$ cat config.mk
export PLATFORM = ihp-sg13g2
export DESIGN_NAME = rca_pipe
export DESIGN_NICKNAME = d
export VERILOG_FILES = /design/src/rtl/rca_pkg.sv /design/src/rtl/rca_slice.sv /design/src/rtl/rca_pipe.sv
export SDC_FILE = /design/constraint.sdc
export NUM_CORES = 1
export LEC_CHECK = 0
export BUFFER_PORTS_ARGS = -buffer_cell sg13g2_buf_2
export CAP_MARGIN = 10
export CORE_MARGIN = 20
export CORE_UTILIZATION = 30
export CTS_BUF_LIST = sg13g2_buf_8 sg13g2_buf_16
export CTS_CLUSTER_SIZE = 4
export DETAILED_ROUTE_END_ITERATION = 7
export GPL_TIMING_DRIVEN = 0
export HOLD_SLACK_MARGIN = 0.03
export PLACE_DENSITY = 0.48
export SKIP_CTS_REPAIR_TIMING = 1
export SLEW_MARGIN = 20
export SYNTH_ARGS = -nofsm -noshare
export SYNTH_HDL_FRONTEND = slang
export SYNTH_HIERARCHICAL = 1
export SYNTH_SLANG_ARGS = --single-unit
$ cat constraint.sdc
create_clock -name clk -period 1.66 [get_ports clk]
set_input_delay 0.166 -clock clk [delete_from_list [all_inputs] [get_ports clk]]
set_output_delay 0.166 -clock clk [all_outputs]
set_load 0.1 [all_outputs]
$ cat src/rtl/rca_pkg.sv
// Shared types for the ripple-carry adder family (pipelined adder, its interface and testers).
package rca_pkg;

  typedef enum logic {
    OP_ADD = 1'b0,
    OP_SUB = 1'b1
  } op_e;

  // Operand B as seen by the adder: SUB adds the one's complement.
  function automatic logic [63:0] cond_b(input op_e op, input logic [63:0] b);
    return (op == OP_SUB) ? ~b : b;
  endfunction

  // Carry into the least-significant slice: SUB forces +1, ADD uses the caller's carry.
  function automatic logic cond_cin(input op_e op, input logic cin);
    return (op == OP_SUB) ? 1'b1 : cin;
  endfunction

endpackage

$ cat src/rtl/rca_slice.sv
// Combinational W-bit ripple-carry adder; one instance per pipeline stage of rca_pipe.
module rca_slice #(
  parameter int W = 8
) (
  input  logic [W-1:0] a,
  input  logic [W-1:0] b,
  input  logic         cin,
  output logic [W-1:0] sum,
  output logic         cout
);

  always_comb begin
    logic c;
    // NOTE: every output gets a default before the loop so no path can leave it unassigned
    // (that would infer a latch); blocking '=' lets c ripple bit by bit within one evaluation.
    sum = '0;
    c   = cin;
    for (int i = 0; i < W; i++) begin
      sum[i] = a[i] ^ b[i] ^ c;
      c      = (a[i] & b[i]) | (c & (a[i] ^ b[i]));
    end
    cout = c;
  end

endmodule

$ cat src/rtl/rca_pipe.sv
// Pipelined N-bit ripple-carry adder/subtractor: one W-bit slice per stage, carry registered
// between stages, skewed operands and deskewed sums so all slices of an op leave together.
module rca_pipe
  import rca_pkg::*;
#(
  parameter int N      = 32,
  parameter int STAGES = 4
) (
  input  logic         clk,
  input  logic         rst_n,
  input  logic         in_valid,
  output logic         in_ready,
  input  op_e          in_op,
  input  logic [N-1:0] in_a,
  input  logic [N-1:0] in_b,
  input  logic         in_cin,
  output logic         out_valid,
  input  logic         out_ready,
  output logic [N-1:0] out_sum,
  output logic         out_cout,
  output logic         out_ovf
);

  localparam int W = (STAGES > 0) ? N / STAGES : 1;

  if ((STAGES == 0) ? 1'b1 : (N % STAGES != 0)) begin : g_bad_cfg
    $fatal(1, "rca_pipe: N must be a multiple of STAGES and STAGES must be non-zero");
  end

  // acc_q[k] holds finished sum slices in its upper k*W bits and the not-yet-added slices of A
  // in its lower bits; each stage shifts right by W and drops its new sum slice in at the top.
  logic         valid_q    [STAGES];
  logic         carry_q    [STAGES];
  logic [N-1:0] acc_q      [STAGES];
  logic [N-1:0] opb_q      [STAGES];
  logic [W-1:0] slice_sum  [STAGES];
  logic         slice_cout [STAGES];
  logic         adv;
  logic [N-1:0] b_cond;

  assign adv      = !out_valid || out_ready;
  assign in_ready = adv;
  assign b_cond   = N'(cond_b(in_op, 64'(in_b)));

  for (genvar k = 0; k < STAGES; k++) begin : g_slice
    rca_slice #(.W(W)) u_slice (
      .a   (acc_q[k][W-1:0]),
      .b   (opb_q[k][W-1:0]),
      .cin (carry_q[k]),
      .sum (slice_sum[k]),
      .cout(slice_cout[k])
    );
  end

  function automatic logic [N-1:0] shift_in(input logic [N-1:0] acc, input logic [W-1:0] s);
    return (acc >> W) | (N'(s) << (N - W));
  endfunction

  always_ff @(posedge clk or negedge rst_n) begin
    if (!rst_n) begin
      // NOTE: data registers are cleared along with the valids so no stale operand or
      // result is ever visible after reset; '<=' throughout keeps every stage edge-aligned.
      for (int k = 0; k < STAGES; k++) begin
        valid_q[k] <= 1'b0;
        carry_q[k] <= 1'b0;
        acc_q[k]   <= '0;
        opb_q[k]   <= '0;
      end
      out_valid <= 1'b0;
      out_sum   <= '0;
      out_cout  <= 1'b0;
      out_ovf   <= 1'b0;
    end else if (adv) begin
      valid_q[0] <= in_valid;
      carry_q[0] <= cond_cin(in_op, in_cin);
      acc_q[0]   <= in_a;
      opb_q[0]   <= b_cond;
      for (int k = 1; k < STAGES; k++) begin
        valid_q[k] <= valid_q[k-1];
        carry_q[k] <= slice_cout[k-1];
        acc_q[k]   <= shift_in(acc_q[k-1], slice_sum[k-1]);
        opb_q[k]   <= opb_q[k-1] >> W;
      end
      out_valid <= valid_q[STAGES-1];
      // Result registers only load on a real beat so they hold after the final pop.
      if (valid_q[STAGES-1]) begin
        out_sum  <= shift_in(acc_q[STAGES-1], slice_sum[STAGES-1]);
        out_cout <= slice_cout[STAGES-1];
        out_ovf  <= (acc_q[STAGES-1][W-1] == opb_q[STAGES-1][W-1]) &&
                    (slice_sum[STAGES-1][W-1] != acc_q[STAGES-1][W-1]);
      end
    end
  end

endmodule

==> run summary, run 1 <==
The critical path required time came out at 1930 ps. The final routed wire length divided by cell count came out at 32.74 µm. The number of I/O pins came out at 106. The routability congestion estimate came out at 0.5015.

The HPWL after detailed placement is 29,600 µm. In this run the cell area of the synthesized design comes to 20,900 µm². The worst setup path is captured at a register. The number of antenna diodes is 0. The synthesis-stage register bit count is 251. The first global-routing pass estimated 58,810 µm of wire. After synthesis, the most frequently instantiated cells are 251 x dfrbpq_1, 217 x mux2_1, 76 x xnor2_1. In the final layout, the share of cells above drive strength 1 is 0.1972. After clock tree synthesis, the clock-pin slew on the worst setup and hold paths is 20 ps.

The tap cell instance count came out at 0. The clock tree from TritonCTS is built. The simple-gate share of the synthesized area is 0.07085. The number of detailed-route iterations in the first pass is 4.

The total setup violations reported at the end of the flow came out at 0. The tool flagged a number of max-cap violations equal to 0. The number of buffer cells added on primary ports is 104. Among all cell types in the netlist, the one instantiated most often is dfrbpq_1. During synthesis, Yosys emitted a total of 7 warnings. The share of synthesized area in the top cell type comes to 0.5884.

The library cell with the largest summed area after synthesis is dfrbpq_1. The worst-case setup slack after placement is -357.1 ps. At the later pin of the worst-skew pair, clock insertion delay measures 390 ps. The XOR/XNOR share of the synthesized area is 0.06390. The post-detailed-route count of antenna-violating nets is 0. A synthesized cell averages 23.61 µm².

Setup repair after global routing left no endpoint under its margin. The maximum level of the CTS H-tree came out at 4. The number of library cell types mapped by synthesis is 28. The number of antenna violations at the first check in global routing was 0.

The highest ir drop seen on vdd is 0.01333 V. The design area is 27,160 µm². The total wire length came out at 39,680 µm. The number of failing hold endpoints at the final stage came out at 0. Among all flip-flop cells after synthesis, the most frequent one is dfrbpq_1.

Excluding fillers, the count of instances in the completed layout stands at 1,212. The minimum setup slack in the final design came out at 138.1 ps. The number of DRC markers in iteration 0 is 206.

The final worst-path cycle share came out at 0.9168. The average via count per standard cell came out at 5.984. The startpoint identified for the worst hold timing path is in_op. The critical path goes through nand2b_2 > buf_8 > buf_2 > buf_8 > buf_2 > buf_8 > buf_1 > mux2_1.

The number of max-fanout violations in the final report came out at 1. The most repeated library cell on the critical path is buf_8. The post-synthesis instance total is 885. In this run the horizontal extent of the chip is 303.9 µm. The largest net degree at the start of global routing came out at 17.

In this run the worst hold path is classified as input port to register. Row generation in the floorplan step produced 69 rows. The count of unresolved DRC violations after routing came out at 0. The smallest hold slack is 85.81 ps.

In the post-synthesis netlist, the biggest area contributors are dfrbpq_1 59%, mux2_1 19%, xnor2_1 5.3%, nor2_1 2.2%, a21oi_1 2.1%. The headroom to the max-slew limit came out at 0.8435. The clock passes through at most 3 buffers. Compared with the post-synthesis result, the final layout area differs by 29.97%. The number of instances in the placed design came out at 1,064. The net count after synthesis came out at 955.

The count of fill cells added during filler insertion came out at 4,027. After synthesis, the largest family of logic cells by area is multiplexers. Data arrives at the worst endpoint at 1790 ps. At the pin with the least slew margin, the transition time is 392.5 ps. The count of vias placed by the detailed router is 7,253. The path type of the worst setup path is register to register. The longest individual stage delay on the worst path came out at 250 ps. The complex-gate fraction of the synthesized area is 0.04887. Summed over all cells, the static leakage comes to 2860 nW. The placeable core region came out at 68,730 µm². Measured against the total synthesized area, the mux share comes to 0.1884. The time the worst path needs with I/O delays and setup came out at 1522 ps.

The reg-to-reg startpoint is out_valid. CTS saw 251 sinks. The final max-slew violation count was 0.

The checks that failed: fanout limit. The total clock buffers created by CTS came out at 80. Among cell families on the critical path, the largest total delay comes from buffers and inverters. The vertical extent of the die is 303.9 µm.

The worst-path maximum fanout came out at 8. The die footprint came out at 92,380 µm². The remaining global-route overflow is 0.

The flow ran to the end, but the final reports show violations. The number of global-route vias before repair came to 7,812. STA classifies the critical path startpoint as a register. The total global-route track usage is 0.05656. The utilization after layout is 0.3952. The total placed instance area is 22,390 µm². The slowest stage of the critical path belongs to the cell buf_1. The number of buffers and inverters on the critical path is 6. Tracing the worst setup path back leads to its startpoint at out_valid. The effective utilization at floorplan is 0.3041. The tree is rooted in a buf_8. For this run, the top clock speed supported by timing is 0.6571 GHz. For this design the ratio of total power to cell area is 1144 nW/µm². The post-layout net count came out at 1,282. Between clock sinks in the finished design, the worst skew comes to 4.021 ps. The register area share after synthesis is 0.5884.
-- final timing paths --
| kind | to | slack [ps] | depth (start not counted) |
|---|---|---|---|
| max in group asynchronous | opb_q[106] | 350 | 6 |
| setup / recovery | acc_q[55] | 140 | 8 |
| min in group asynchronous | out_sum[30] | 380 | 3 |
| hold / removal | opb_q[115] | 90 | 3 |
| setup reg to reg | acc_q[55] | 140 | 8 |
| hold reg to reg | opb_q[120] | 300 | 2 |
-- worst register-to-register path, stage delays in order, from the launching register on --
cell	delay, ps
dfrbpq_1	180
nand2b_2	60
buf_8	80
buf_2	130
buf_8	110
buf_2	220
buf_8	140
buf_1	250
mux2_1	220
-- layout make-up --
class	count	area, µm²	area share
plain buffers	40	778.4	0.02866
flip-flops and latches	251	12300	0.4527
clock buffers	81	3652	0.1345
inverters	9	48.99	0.001804
clock inverters	1	5.443	0.0002004
multi-input cells	585	7780	0.2864
repair buffers	245	2600	0.09572
-- report_power, final --
group,switching [mW],internal [mW],total [mW]
clock,2.50,7.02,9.52
combinational,4.07,4.23,8.30
sequential,1.32,11.9,13.2
total,7.89,23.2,31.1
-- per-stage QoR --
step           power (mW)  TNS [ps]
5_1_grt             32.46         0
4_1_cts             31.21    -17550
3_3_place_gp        21.46   -476270
2_1_floorplan       19.67         0
3_5_place_dp        21.62    -24220
6_report            31.06         0
-- routing by layer --
| metal | global-route usage | vias up | wire length, µm |
|---|---|---|---|
| Metal5 | 0 | - | 0 |
| Metal4 | 0 | 0 | 223 |
| Metal3 | 0.09766 | 42 | 18630 |
| Metal2 | 0.1318 | 3242 | 20820 |
| Metal1 | - | 3969 | - |
-- cell usage in the layout (no fill, tap or decap), drive strengths merged --
master	instances
a22oi	8
a21oi	52
mux2	217
a21o	8
dfrbpq	251
nand3b	1
and3	8
nand3	8
nor3	28
nor2	64
inv	10
dlygate4sd3	66
xnor2	76
buf	300
and2	8
o21ai	31
or4	4
or2	4
xor2	16
nor2b	8
nand2	25
nand2b	11
or3	4
a221oi	4
-- registers in the layout, indices dropped and copies added, names as in the netlist --
name       count
acc_q        128
opb_q         80
out_sum       32
carry_q        4
valid_q        4
out_cout       1
out_ovf        1
out_valid      1
-- kinds of logic (layout without fill, tap and decap cells) --
| logic type | after synthesis | after routing |
|---|---|---|
| buffers and inverters | 49 | 376 |
| AND/OR/NAND/NOR | 173 | 173 |
| flip-flops | 251 | 251 |
| XOR/XNOR | 92 | 92 |
| multiplexers | 217 | 217 |
| AO/OA/AOI/OAI | 103 | 103 |
(Power assumes the default switching activity.)
==> run 2: changes to the inputs <==
==> constraint.sdc (replaced) <==
create_clock -name clk -period 1.66 [get_ports clk]
set_input_delay 0.332 -clock clk [delete_from_list [all_inputs] [get_ports clk]]
set_output_delay 0.332 -clock clk [all_outputs]
set_load 0.1 [all_outputs]
==> run summary, run 2 (synthesis results as in run 1) <==
The clock skew after layout is 4.081 ps (+0.06042 ps). The utilization after layout was 0.3796 (-0.01560). The HPWL after detailed placement came out at 29,600 µm (unchanged). The number of max-fanout violations in the final report is 1 (unchanged). The routability congestion estimate is 0.5015 (unchanged). The number of max-capacitance violations reported came out at 0 (unchanged). The part of the power in the clock network is 0.307 (about the same). The flop-to-flop setup slack is 140 ps (about the same). The number of antenna diodes was 0 (unchanged). The total wire length came out at 39,190 µm (-1.2%). The number of I/O pins came out at 106 (unchanged). The count of vias placed by the detailed router is 7,020 (-3.2%). The effective utilization at floorplan is 0.3041 (unchanged). The wire length of the first global-routing pass is 58,810 µm (unchanged). The worst setup path is captured at an output pin.

The tap cell instance count came out at 0 (unchanged). The clock transition time at the flip-flop clock pins of the worst setup and hold paths was 20 ps (about the same). The switching power total is 7.886 mW (-0.11%). The count of fill cells added during filler insertion came to 4,104 (+1.9%). The placeable core region is 68,730 µm² (unchanged). The maximum level of the CTS H-tree came out at 4 (unchanged). In this run the critical register-to-register path is launched from acc_q[2].

The total setup violations reported at the end of the flow is 0 (unchanged). The number of buffer cells added on primary ports came out at 104 (unchanged). The share of post-route cells with drive strength above 1 is 0.2052 (+0.008045). The total number of clock tree sinks is 251 (unchanged). Tracing the worst setup path back leads to its startpoint at out_valid. The largest net degree at the start of global routing came out at 17 (unchanged).

The startpoint of the worst hold path is in_a[23]. The number of DRC markers in iteration 0 came to 202 (-1.9%). The headroom to the max-slew limit came out at 0.8443 (+0.0008610). The post-layout net count came out at 1,215 (-5.2%). The startpoint type of the worst setup path is a register. The tree is rooted in a buf_8. The area of the multi-input gates came out at 7780 µm² (unchanged). The internal portion of total power came to 23.09 mW (-0.31%).

The register area came to 12,300 µm² (about the same). The total placed instance area is 22,390 µm² (unchanged). The time the worst path needs with I/O delays and setup came out at 1543 ps (+21.56 ps).

The design area is 26,090 µm² (-3.9%). The worst-path maximum fanout came to 8 (unchanged). The maximum count of clock buffers along a single path came to 3 (unchanged).

The number of core rows is 69 (unchanged). The measured slew at the worst slew-check pin is 390.4 ps (-2.159 ps). The vertical extent of the die is 303.9 µm (unchanged). Leaving out fill and tap cells, the most frequent cell in the layout is dfrbpq_1. The post-detailed-route count of antenna-violating nets was 0 (unchanged). The combinational share of power is 0.265 (-0.002). Setup repair after global routing left no endpoint under its margin. The final routed wire length divided by cell count was 34.23 µm (+4.6%). The total power of the final layout came out at 30.98 mW (-0.26%). By startpoint and endpoint, the worst setup path is classified as register to output pin. The number of global-route vias before repair came out at 7,812 (unchanged). The die footprint is 92,380 µm² (unchanged).

The horizontal die dimension came out at 303.9 µm (unchanged). The cell leakage power is 2902 nW (+1.5%). The highest ir drop seen on vdd came out at 0.02043 V (+53%). The smallest hold slack came out at 127.7 ps (+41.88 ps). The register with the most flip-flops in the final layout is acc_q. The clock tree from TritonCTS is built.

The final max-slew violation count is 0 (unchanged). The relative area change from synthesis to final layout is 24.84%. The maximum clock frequency was 0.6479 GHz (-1.4%).

The final reports fail on fanout limit. In the layout the commonest cells are 250 x dfrbpq_1, 217 x mux2_1, 112 x buf_2. The number of failing hold endpoints at the final stage is 0 (unchanged). The insertion delay to the later sink of the worst-skew pair is 390 ps (about the same). The largest registers in the layout are acc_q: 128 flops, opb_q: 80 flops, out_sum: 32 flops. The number of detailed-route iterations in the first pass is 4 (unchanged). The average via count per standard cell is 6.131 (+2.5%).

The sequential share of power came out at 0.427 (about the same). The worst endpoint data arrival time came out at 1210 ps (-580 ps). In this run the worst hold path is classified as input port to register. The number of antenna violations at the first check in global routing came to 0 (unchanged). The final worst-path cycle share is 0.9298 (+0.01299).

The total global-route track usage is 0.05656 (unchanged). The cell area power density came to 1187 nW/µm² (+3.8%). The number of flip-flops under the largest register name came out at 128 (unchanged).

The run finished, with violations left. The remaining global-route overflow came out at 0 (unchanged). The net switching fraction of the power came out at 0.2545 (+0.0003849). The critical path required time came out at 1330 ps (-600 ps). The count of unresolved DRC violations after routing is 0 (unchanged). The total clock buffers created by CTS came out at 80 (unchanged).
[run 2: changes by cell type in the layout (fill, tap and decap cells not counted)]
cell           delta
buf_1             +4
buf_2             -7
buf_4             +1
buf_8             +1
dfrbpq_1          -1
dfrbpq_2          +1
dlygate4sd3_1    -66
[run 2: metrics by stage]
step | std cells | setup TNS [ps] | setup slack (ps)
floorplan | 885 | 0 | 309.2
global route | 1145 | 0 | 2.457
finish | 1145 | 0 | 116.6
global placement | 989 | -517940 | -2219
detailed placement | 1064 | -51380 | -523.1
CTS | 1146 | -17720 | -476.0
[run 2: routing by layer]
metal,part of all wire,global-route usage,wire (µm)
Metal5,0,0,0
Metal4,0.0022,0,88
Metal3,0.47,0.09766,18610
Metal2,0.52,0.1318,20490
[run 2: path summary, 6_finish.rpt]
| check | depth (start not counted) | to |
|---|---|---|
| hold / removal | 2 | acc_q[119] |
| setup reg to reg | 8 | out_ovf |
| max in group asynchronous | 5 | opb_q[106] |
| setup / recovery | 7 | in_ready |
| min in group asynchronous | 2 | out_sum[30] |
| hold reg to reg | 2 | opb_q[120] |
[run 2: final cells by class]
type | count | share of cell area
plain buffers | 40 | 0.03004
clock buffers | 81 | 0.1400
clock inverters | 1 | 0.0002086
inverters | 9 | 0.001878
multi-input cells | 585 | 0.2982
flip-flops and latches | 251 | 0.4714
repair buffers | 178 | 0.05828
[run 2: power groups by stage]
stage / sequential [mW] / combinational, mW / clock [mW]
floorplan: 14.3 / 5.35 / 0
global placement: 13.4 / 8.05 / 0
detailed placement: 13.3 / 8.29 / 0
CTS: 13.3 / 8.30 / 9.62
finish: 13.2 / 8.21 / 9.53
global route: 13.6 / 8.92 / 9.90
[run 2: critical path, stage by stage, from the launching register on]
cell	delay [ps]
dfrbpq_2	190
nand2b_2	70
buf_8	90
buf_4	100
buf_8	90
buf_8	90
buf_4	90
buf_8	110
==> run 3: changes to the inputs <==
- CAP_MARGIN: 10 -> default
- SLEW_MARGIN: 20 -> default
- clock period: 1.66 -> 1.57 ns (I/O delays scaled with it)
==> run summary, run 3 (synthesis results as in run 1) <==
The flow ran to the end, but the final reports show violations. The checks that failed: fanout limit. The total setup violations reported at the end of the flow was 0 (unchanged).

The top cell types in the final layout, fill and taps aside, are 250 x dfrbpq_1, 217 x mux2_1, 120 x buf_2. The number of antenna diodes is 0 (unchanged). The design area came out at 26,210 µm² (+0.46%). The final max-slew violation count is 0 (unchanged).

The horizontal die dimension is 303.9 µm (unchanged). The final routed wire length divided by cell count came out at 34.17 µm (-0.17%). STA classifies the critical path endpoint as an output pin. The total number of clock tree sinks came out at 251 (unchanged). The startpoint of the worst hold path is in_a[23].

In this design, the largest share of critical-path delay is due to buffers and inverters. The number of max-fanout violations in the final report came out at 1 (unchanged). The effective utilization at floorplan came out at 0.3041 (unchanged). Relative to the synthesized area, the layout overhead comes to 25.41%.

The number of detailed-route iterations in the first pass came out at 4 (unchanged). The headroom to the max-slew limit was 0.8425 (-0.001808). The count of vias placed by the detailed router is 7,022 (+0.028%). The tightest min-delay check is of the input port to register type. STA classifies the critical path startpoint as a register.

The largest net degree at the start of global routing is 17 (unchanged). The maximum clock frequency came out at 0.6835 GHz. The total wire length came out at 39,230 µm (about the same). The share of post-route cells with drive strength above 1 came out at 0.2117 (+0.006432).

The tap cell instance count came to 0 (unchanged). The total clock buffers created by CTS is 80 (unchanged). The number of global-route vias before repair was 7,812 (unchanged). The insertion delay to the later sink of the worst-skew pair came out at 390 ps (about the same). TritonCTS built the clock tree. The count of unresolved DRC violations after routing came out at 0 (unchanged). The worst-case setup slack after placement came out at -595.1 ps (-72.00 ps). Subtracting the final worst setup slack from the clock period gives 1463 ps.

The total negative slack came to 0 ps (unchanged). The measured slew at the worst slew-check pin is 394.9 ps (+4.532 ps). The root buffer cell chosen for the clock tree is buf_8. The count of fill cells added during filler insertion is 4,096 (-0.19%). The clock skew after layout is 3.940 ps (-0.1412 ps).

The utilization after layout came out at 0.3813 (+0.001743). The register with the most flip-flops is acc_q. The longest individual stage delay on the worst path came to 190 ps (about the same). The minimum setup slack in the final design is 107.0 ps (-9.575 ps). The average via count per standard cell is 6.117 (-0.23%). The placeable core region came out at 68,730 µm² (unchanged). The startpoint of the most critical setup path is out_valid. The HPWL after detailed placement is 29,600 µm (unchanged). The number of antenna violations at the first check in global routing came out at 0 (unchanged).

The critical path required time is 1260 ps (-70 ps). The total placed instance area was 22,390 µm² (unchanged). The post-detailed-route count of antenna-violating nets came out at 0 (unchanged).

The total buffers and inverters traversed by the critical path came out at 6 (unchanged). The cell leakage power is 2897 nW (-0.17%). The number of DRC markers in iteration 0 came to 196 (-3.0%). In the final layout, the registers with the most flip-flops are acc_q: 128 flops, opb_q: 80 flops, out_sum: 32 flops. The maximum count of clock buffers along a single path is 3 (unchanged). The number of core rows came out at 69 (unchanged). The routability congestion estimate came out at 0.5015 (unchanged). The cell area power density is 1254 nW/µm² (+5.6%). The worst-path maximum fanout came out at 8 (unchanged).

The maximum level of the CTS H-tree is 4 (unchanged). The worst endpoint data arrival time came out at 1150 ps (-60 ps). The number of I/O pins was 106 (unchanged). The smallest hold slack is 108.8 ps (-18.92 ps). The slowest stage of the critical path is the dfrbpq_2 cell. The signal on the critical path passes through nand2b_2 > buf_8 > buf_16 > buf_8 > buf_16 > buf_8 > buf_16. The number of failing hold endpoints at the final stage came to 0 (unchanged). The number of max-capacitance violations reported came out at 0 (unchanged). The total global-route track usage came out at 0.05656 (unchanged).

The remaining global-route overflow came out at 0 (unchanged). The library cell used most frequently in the layout, excluding fill and tap cells, is dfrbpq_1. The highest ir drop seen on vdd came out at 0.02161 V (+5.8%). The wire length of the first global-routing pass came out at 58,810 µm (unchanged).

The number of buffer cells added on primary ports was 104 (unchanged). The number of flip-flops under the largest register name is 128 (unchanged). The worst setup path is of the register to output pin kind. The vertical extent of the die was 303.9 µm (unchanged).

The die footprint was 92,380 µm² (unchanged). The reg-to-reg startpoint is out_valid. Of the available clock period, the critical path in the final layout requires 0.9318.

Setup repair after global routing left no endpoint under its margin. The clock transition time at the flip-flop clock pins of the worst setup and hold paths came out at 20 ps (about the same). The post-layout net count is 1,218 (+0.25%).
run 3: cell count changes in the layout (fill, tap and decap cells not counted):
cell and change:
buf_8 -1, buf_2 +8, buf_4 -2, buf_1 -5
buf_16 +3
run 3: layout make-up:
cell class                      count  area, µm²  share of cell area
Multi-Input combinational cell    585       7780              0.2969
Clock buffer                       81       3652              0.1394
Buffer                             40      792.9             0.03025
Inverter                            9      48.99            0.001869
Timing Repair Buffer              181       1631             0.06224
Sequential cell                   251      12300              0.4692
Clock inverter                      1      5.443           0.0002077
run 3: report_power, final:
| group | internal (mW) | switching, mW | total (mW) |
|---|---|---|---|
| registers | 12.6 | 1.39 | 14.0 |
| logic | 4.48 | 4.31 | 8.79 |
| clock network | 7.42 | 2.66 | 10.1 |
| total | 24.5 | 8.36 | 32.9 |
run 3: per-layer routing:
layer | wire (µm) | global-route usage | up-vias
Metal1 | - | - | 3841
Metal5 | 0 | 0 | -
Metal3 | 18590 | 0.09766 | 24
Metal4 | 56 | 0 | 0
Metal2 | 20580 | 0.1318 | 3157
run 3: through the flow:
stage	std cells	power, mW
2_1_floorplan	885	20.80
3_3_place_gp	989	22.69
3_5_place_dp	1064	22.86
4_1_cts	1146	33.00
5_1_grt	1148	34.34
6_report	1148	32.87
run 3: worst paths after layout:
check                      slack (ps)  cells past startpoint     endpoint
max in group asynchronous         290                      5   opb_q[106]
min reg2reg                       300                      2   opb_q[115]
max reg2reg                       160                      8    acc_q[49]
min                               110                      2   acc_q[119]
min in group asynchronous         350                      2  out_sum[30]
max                               110                      7     in_ready
